`config.mk`:
```
export PLATFORM = ihp-sg13g2
export DESIGN_NAME = ram_wr_ctrl_frame
export DESIGN_NICKNAME = d
export VERILOG_FILES = /design/src/rtl/ram_wr_pkg.sv /design/src/rtl/peak_track.sv /design/src/rtl/ram_wr_ctrl_frame.sv
export SDC_FILE = /design/constraint.sdc
export NUM_CORES = 1
export LEC_CHECK = 0
export BUFFER_PORTS_ARGS = -buffer_cell sg13g2_buf_2
export CORE_MARGIN = 25
export CORE_UTILIZATION = 50
export CTS_BUF_LIST = sg13g2_buf_4
export CTS_CLUSTER_DIAMETER = 120
export DETAILED_ROUTE_END_ITERATION = 12
export HOLD_SLACK_MARGIN = 0.1
export PLACE_DENSITY = 0.74
export SKIP_CTS_REPAIR_TIMING = 1
export SLEW_MARGIN = 10
export SYNTH_ARGS = -nofsm -noshare
export SYNTH_HDL_FRONTEND = slang
export SYNTH_HIERARCHICAL = 1
export SYNTH_SLANG_ARGS = --single-unit
```
`constraint.sdc`:
```
create_clock -name clk -period 4.02 [get_ports clk]
set_clock_uncertainty 0.1 [all_clocks]
set_input_delay 0.402 -clock clk [delete_from_list [all_inputs] [get_ports clk]]
set_output_delay 0.402 -clock clk [all_outputs]
set_load 0.05 [all_outputs]
```
`src/rtl/ram_wr_pkg.sv`:
```
// ram_wr_pkg: shared FSM state encoding and default parameters for ram_wr_ctrl_frame
package ram_wr_pkg;
  localparam logic [2:0] S_IDLE  = 3'd0;
  localparam logic [2:0] S_WAIT  = 3'd1;
  localparam logic [2:0] S_SKIP  = 3'd2;
  localparam logic [2:0] S_WRITE = 3'd3;
  localparam logic [2:0] S_DONE  = 3'd4;
  localparam int DEF_DATA_W    = 16;
  localparam int DEF_ADDR_W    = 8;
  localparam int DEF_FRAME_LEN = 255;
  localparam int DEF_SKIP_LEN  = 0;
  localparam int DEF_CONT      = 0;
endpackage

```
`src/rtl/peak_track.sv`:
```
// peak_track: running maximum of written samples (lowest address wins ties); ports clk, rst, clear, load, data, addr -> peak_val, peak_addr
module peak_track #(
  parameter int DATA_W = 16,
  parameter int ADDR_W = 8
) (
  input  logic              clk,
  input  logic              rst,
  input  logic              clear,
  input  logic              load,
  input  logic [DATA_W-1:0] data,
  input  logic [ADDR_W-1:0] addr,
  output logic [DATA_W-1:0] peak_val,
  output logic [ADDR_W-1:0] peak_addr
);
  logic have;
  always_ff @(posedge clk) begin
    if (rst || (clear && !load)) begin
      have      <= 1'b0;
      peak_val  <= '0;
      peak_addr <= '0;
    end else if (load && (clear || !have || data > peak_val)) begin
      have      <= 1'b1;
      peak_val  <= data;
      peak_addr <= addr;
    end
  end
endmodule

```
`src/rtl/ram_wr_ctrl_frame.sv`:
```
// ram_wr_ctrl_frame: frame capture into RAM write port; ports clk, rst, start, data_in/valid/sof -> wr_data/addr/en, wr_done, busy, peak_val/addr, sof_err
module ram_wr_ctrl_frame import ram_wr_pkg::*; #(
  parameter int DATA_W    = DEF_DATA_W,
  parameter int ADDR_W    = DEF_ADDR_W,
  parameter int FRAME_LEN = DEF_FRAME_LEN,
  parameter int SKIP_LEN  = DEF_SKIP_LEN,
  parameter int CONT      = DEF_CONT
) (
  input  logic              clk,
  input  logic              rst,
  input  logic              start,
  input  logic [DATA_W-1:0] data_in,
  input  logic              data_valid,
  input  logic              data_sof,
  output logic [DATA_W-1:0] wr_data,
  output logic [ADDR_W-1:0] wr_addr,
  output logic              wr_en,
  output logic              wr_done,
  output logic              busy,
  output logic [DATA_W-1:0] peak_val,
  output logic [ADDR_W-1:0] peak_addr,
  output logic              sof_err
);
  if (FRAME_LEN < 1 || FRAME_LEN > (1 << ADDR_W)) begin : g_bad_len
    $error("FRAME_LEN must be within 1..2**ADDR_W");
  end
  localparam int SW = $clog2(SKIP_LEN + 1) + 1;
  localparam logic [ADDR_W-1:0] LAST = ADDR_W'(FRAME_LEN - 1);
  localparam logic [SW-1:0] SKIP_LAST = SW'(SKIP_LEN - 1);
  logic [2:0] state, state_nx;
  logic [SW-1:0] skip_cnt;
  logic [ADDR_W-1:0] waddr, addr_now;
  logic in_cap, restart, begin_f, wr_now, last, rearm;
  assign busy = in_cap;
  always_comb begin
    in_cap   = (state == S_SKIP) || (state == S_WRITE);
    restart  = data_valid && data_sof && in_cap;
    begin_f  = data_valid && data_sof && (in_cap || state == S_WAIT);
    wr_now   = begin_f ? (SKIP_LEN == 0) : (data_valid && state == S_WRITE);
    addr_now = begin_f ? '0 : waddr;
    last     = wr_now && addr_now == LAST;
    rearm    = state == S_DONE && (CONT != 0 || start);
    state_nx = state == S_IDLE ? (start ? S_WAIT : S_IDLE) :
               last ? S_DONE :
               begin_f ? (SKIP_LEN > 1 ? S_SKIP : S_WRITE) :
               (state == S_SKIP && data_valid && skip_cnt == SKIP_LAST) ? S_WRITE :
               rearm ? S_WAIT : state;
  end
  always_ff @(posedge clk) begin
    if (rst) begin
      state    <= S_IDLE;
      skip_cnt <= '0;
      waddr    <= '0;
      wr_en    <= 1'b0;
      wr_addr  <= '0;
      wr_data  <= '0;
      wr_done  <= 1'b0;
      sof_err  <= 1'b0;
    end else begin
      state    <= state_nx;
      skip_cnt <= begin_f ? SW'(1) : (state == S_SKIP && data_valid) ? skip_cnt + 1'b1 : skip_cnt;
      waddr    <= wr_now ? addr_now + 1'b1 : (begin_f ? '0 : waddr);
      wr_en    <= wr_now;
      wr_addr  <= wr_now ? addr_now : wr_addr;
      wr_data  <= wr_now ? data_in : wr_data;
      wr_done  <= state == S_DONE && (CONT != 0 || !start);
      sof_err  <= restart;
    end
  end
  peak_track #(.DATA_W(DATA_W), .ADDR_W(ADDR_W)) u_peak (
    .clk       (clk),
    .rst       (rst),
    .clear     (begin_f || (state == S_DONE && CONT == 0 && start)),
    .load      (wr_now),
    .data      (data_in),
    .addr      (addr_now),
    .peak_val  (peak_val),
    .peak_addr (peak_addr)
  );
endmodule

```
==> Word-level counts from Yosys, hierarchy flattened <==
Index checks and enable logic that the tools add are counted.
{ "op_classes": {"n_addsub": 2, "n_lt_le_gt_ge": 1, "eq_ne": 5, "mux": 11, "n_reduce_logical": 23} }
{ "ops": {"columns": ["op", "count"], "rows": [
  ["> comparator 16 bit", 1],
  ["2-to-1 mux 8 bit", 2],
  ["2-to-1 mux 3 bit", 5],
  ["logical AND 1 bit", 11],
  ["adder 8 x 1 -> 8 bit (second input constant)", 1],
  ["equality test 8 bit (second input constant)", 1],
  ["equality test 3 x 2 -> 1 bit (second input constant)", 2],
  ["logical OR 1 bit", 6],
  ["nonzero test 5 bit", 1],
  ["2-to-1 mux 1 bit", 4],
  ["equality test 3 x 1 -> 1 bit (second input constant)", 1],
  ["equality test 3 bit (second input constant)", 1],
  ["zero test 1 bit", 3],
  ["zero test 3 bit", 1],
  ["nonzero test 2 bit", 1],
  ["adder 1 bit (second input constant)", 1]
]} }
{ "totals": {"reg_bits": 64, "input_bits": 21, "output_inout_bits": 52, "word_cells": 53} }

==> Longest topological paths before layout <==
{ "logic_depth": {"word_depth": 9, "mapped_depth": 12, "mapped_depth_nobuf": 9} }

==> Hierarchy <==
Netlist, hierarchy kept.
{ "modules_own_cells": {"columns": ["mod", "n_inst", "cells_per_inst", "area_per_inst_um2", "seq_area_each_um2"], "rows": [
  ["ram_wr_ctrl_frame", 1, 206, 3500.0, 1910.6],
  ["peak_track", 1, 177, 2897.6, 1224.7]
]} }

==> Worst setup path after synthesis <==
OpenSTA, ideal clock, no wires.
{ "synth_timing": {"kind": "input to register", "start": "in data_sof", "end": "reg u_peak.peak_addr[0]", "setup_ps": 122, "arrival_ps": 1738, "required_ps": 3798, "setup_slack_ps": 2060, "cell_stages": 12, "path_buffers": 3, "cell_sequence": "nand3b_1 > or2_1 > buf_4 > buf_8 > nand2_1 > nand2b_1 > a21oi_1 > nand2_1 > nor2_1 > nor4_2 > buf_8 > mux2_1"} }
{ "synth_via": {"elab_chain_len": 6, "elab_cells_between_ends": 11, "classes_between": "mux: 2; reduce/logical: 9"} }
{ "synth_lines": {"columns": ["element", "line", "rtl"], "rows": [
  ["start, declared", "ram_wr_ctrl_frame.sv:14", "input logic data_sof,"],
  ["logical AND 1 bit (*) (2 in series)", "ram_wr_ctrl_frame.sv:38", "begin_f = data_valid && data_sof && (in_cap || state == S_WAIT);"],
  ["2-to-1 mux 1 bit / logical OR 1 bit (equally long branches)", "ram_wr_ctrl_frame.sv:39, ram_wr_ctrl_frame.sv:73", null],
  ["zero test 1 bit / logical OR 1 bit (equally long branches)", "peak_track.sv:17, peak_track.sv:21", null],
  ["logical AND 1 bit / logical OR 1 bit (equally long branches)", "peak_track.sv:17, peak_track.sv:21", null],
  ["logical OR 1 bit / logical AND 1 bit (equally long branches)", "peak_track.sv:17, peak_track.sv:21", null],
  ["end signal, assigned", "peak_track.sv:24", "peak_addr <= addr;"],
  ["end, declared", "peak_track.sv:13", "output logic [ADDR_W-1:0] peak_addr"]
]} }
Every way passes the cells marked *; elsewhere a longest branch is shown, timed or not.
A chain may end at the register's enable or synchronous reset.

==> Worst setup path in the final report <==
{ "layout_timing": {"start": "reg state[1]", "end": "reg u_peak.peak_addr[7]"} }
{ "layout_via": {"elab_chain_len": 8, "elab_cells_between_ends": 18, "classes_between": "eq/ne: 4; mux: 2; reduce/logical: 12"} }
{ "layout_lines": {"columns": ["element", "line", "rtl"], "rows": [
  ["start, declared", "ram_wr_ctrl_frame.sv:30", "logic [2:0] state, state_nx;"],
  ["start signal, assigned", "ram_wr_ctrl_frame.sv:60", "state <= state_nx;"],
  ["equality test 3 x 2 -> 1 bit, on equally long branches", "ram_wr_ctrl_frame.sv:36, ram_wr_ctrl_frame.sv:39", null],
  ["logical OR 1 bit", "ram_wr_ctrl_frame.sv:36", "in_cap = (state == S_SKIP) || (state == S_WRITE);"],
  ["logical OR 1 bit", "ram_wr_ctrl_frame.sv:38", null],
  ["logical AND 1 bit", "ram_wr_ctrl_frame.sv:38", null],
  ["2-to-1 mux 1 bit / logical OR 1 bit (equally long branches)", "ram_wr_ctrl_frame.sv:39, ram_wr_ctrl_frame.sv:73", null],
  ["zero test 1 bit / logical OR 1 bit (equally long branches)", "peak_track.sv:17, peak_track.sv:21", null],
  ["logical AND 1 bit / logical OR 1 bit (equally long branches)", "peak_track.sv:17, peak_track.sv:21", null],
  ["logical OR 1 bit / logical AND 1 bit (equally long branches)", "peak_track.sv:17, peak_track.sv:21", null]
]} }
Parallel ways exist; a longest one is shown, timed or not.

==> impl_metrics.toml <==
[run_status]
status = "complete, but fails checks"
violations = "max-fanout violations"

[floorplanning]
io_pins = 73
nWellTaps = 0
rows = 29
core_area_um2 = 12300
dieHeight_um = 163
dieArea_um2 = 26600
initial_core_util = 0.520
fp.dieW_um = 163

[drt]
vias = 3015
postRouteAntennaNets = 0
drt_pass1_iterations = 4
drtIter0Drc = 176
viasPerCell = 5.58
wl_per_cell_um = 24.0
routed_wl_mm = 13.0
drc_errors = 0

[pwr]
power_density_nw_per_um2 = 171
design_power_total_uw = 1320
pwr-share-seq = 0.677
switching_share = 0.179
power.leakage_uw = 0.320
clkPwrFrac = 0.228
p_sw_uw = 235
combPwrFrac = 0.094
power.internal_uw = 1080
peakVddDrop_mv = 1.71

[sta]
max_freq_mhz = 435
final-hold-violation-count = 0
rsz0062_at_grt = "false"
drv_slew = 0
period_share = 0.572
finalSetupViolations = 0
period_minus_slack_ns = 2.30
slew-limit-headroom = 0.847
tightest_slew_ns = 0.382
fin_ws_ns = 1.72
finalSetupTns_ns = 0
drv_fanout = 1

[synthesis]
yosysTopAreaCell = "dfrbpq_1"
synth_cell_types = 35
syn_area_um2 = 6400
synth_flop_cell = "dfrbpq_1"
ys_warn_count = 4
synth_top_area_frac = 0.490
yosys_register_bits = 64
syn_area_per_cell_um2 = 16.7
netlist_instances = 383
synthTopCellsByArea = "dfrbpq_1, and2_1, mux2_1"
ys_seq_area_frac = 0.490
synth_most_common_cell = "dfrbpq_1"
synth_commonest_cells = "dfrbpq_1, and2_1, a21oi_1, o21ai_1"

[place]
io_buffers = 72
gp_congestion = 0.539
dp_slack_ns = 1.63
dp_hpwl_mm = 10.5

[setup_path]
worst_ep_arrival_time_ns = 2.36
cp.required_ns = 4.08
crit_slowest_cell = "nor4_2"
crit_path_end_kind = "flip-flop"
crit_chain = "nor2_1, nand3_1, nand2_1, nand2b_1, a21oi_1, nand2_1, nor2_1, nor4_2, buf_1, buf_1, mux2_2"
cp-start-kind = "flip-flop"
crit_type = "reg -> reg"
max_stage_delay_ns = 0.31
path_max_fanout = 8

[finish]
layout-drive-gt1-share = 0.180
multi_input_area_um2 = 2870
num-nets-final = 563
n_antenna_cell = 0
fillCellCount = 684
seqCellArea_um2 = 3140
syn2layout_area_growth_pct = 19.9

[job]
drv_cap = 0

[grt]
antenna_found_initial = 0
grt_max_degree = 17
grt-ovfl-total = 0
grt_pass1_vias = 3170
grt_usage = 0.0697
grt_first_pass_wirelength_mm = 20.6

[clock_tree]
cts_buffers = 17
clkTransAtPathRegs_ns = 0.04
clockBufferDepth = 2
clockRootBuffer = "buf_4"
clock_sinks = 64
clk_latency_ns = 0.28
htreeDepth = 4
tritoncts = "built"

[min_path]
hp-class = "in -> reg"
## power groups by stage
stage	clock network [uW]	registers [uW]	logic [uW]
2_1_floorplan	0	919	70.6
3_3_place_gp	0	901	121
3_5_place_dp	0	901	123
4_1_cts	308	891	123
5_1_grt	337	892	137
6_report	300	891	124
## metrics by stage
stage	util	hold WS [ns]	instance area (um^2)	cells
finish	0.623	0.176	7670	540
global route	0.623	0.143	7670	540
floorplan	-	0.192	6850	445
detailed placement	0.603	0.191	7420	523
CTS	0.623	0.157	7670	540
global placement	0.603	0.189	7420	523
## layout by cell type, fill, tap and decap left out, types with 9 or more instances in the layout
cell type  instances
nand2_1           23
o21ai_1           26
buf_1             29
and2_1            53
inv_1             16
nand3_1           23
mux2_1            21
tiehi             64
nand2b_1          13
buf_4             17
a21oi_1           38
dfrbpq_1          64
buf_2             72
nor2_1            16
nor2b_1            9
## routing by layer
| metal | part of all wire | global-route usage | wire (um) |
|---|---|---|---|
| Metal5 | 0 | 0 | 0 |
| Metal4 | 0.034 | 0 | 434 |
| Metal3 | 0.44 | 0.112 | 5750 |
| Metal2 | 0.52 | 0.174 | 6770 |
## registers in the layout, summed over array words and instances, names as in the netlist
signal and cells:
state 3, sof_err 1, skip_cnt 1, u_peak/peak_addr 8, wr_addr 8, wr_data 16, u_peak/peak_val 16, waddr 8
u_peak/have 1, wr_en 1, wr_done 1
## logic make-up after synthesis
| family | after synthesis | synth area share |
|---|---|---|
| and+or+nand+nor | 170 | 0.245 |
| AOI/OAI and AO/OA | 74 | 0.112 |
| DFF | 64 | 0.490 |
| buffers and inverters | 39 | 0.0587 |
| muxes | 25 | 0.0720 |
| xor gates and xnor gates | 9 | 0.0204 |
| other | 2 | 0.00227 |
## final timing paths
kind	start	to	slack, ns	cells after the start
min	start	wr_done	0.18	2
max	state[1]	u_peak/peak_addr[7]	1.72	11
max reg2reg	state[1]	u_peak/peak_addr[7]	1.72	11
min reg2reg	wr_addr[0]	wr_addr[0]	0.20	2
## critical path: cells and delay by family, from the launching register on
kind            cells  cell delay, ns
buf+inv             2            0.55
compound gates      1            0.06
simple gates        7            1.00
flops               1            0.25
mux                 1            0.23
## area by class of cell
| class | instances | area share |
|---|---|---|
| clock buffers | 17 | 0.0322 |
| inverters | 16 | 0.0114 |
| multi-input cells | 278 | 0.374 |
| flip-flops and latches | 64 | 0.409 |
| tie cells | 64 | 0.0606 |
| repair buffers | 101 | 0.113 |
No activity file was read; power rests on OpenSTA's default activity.
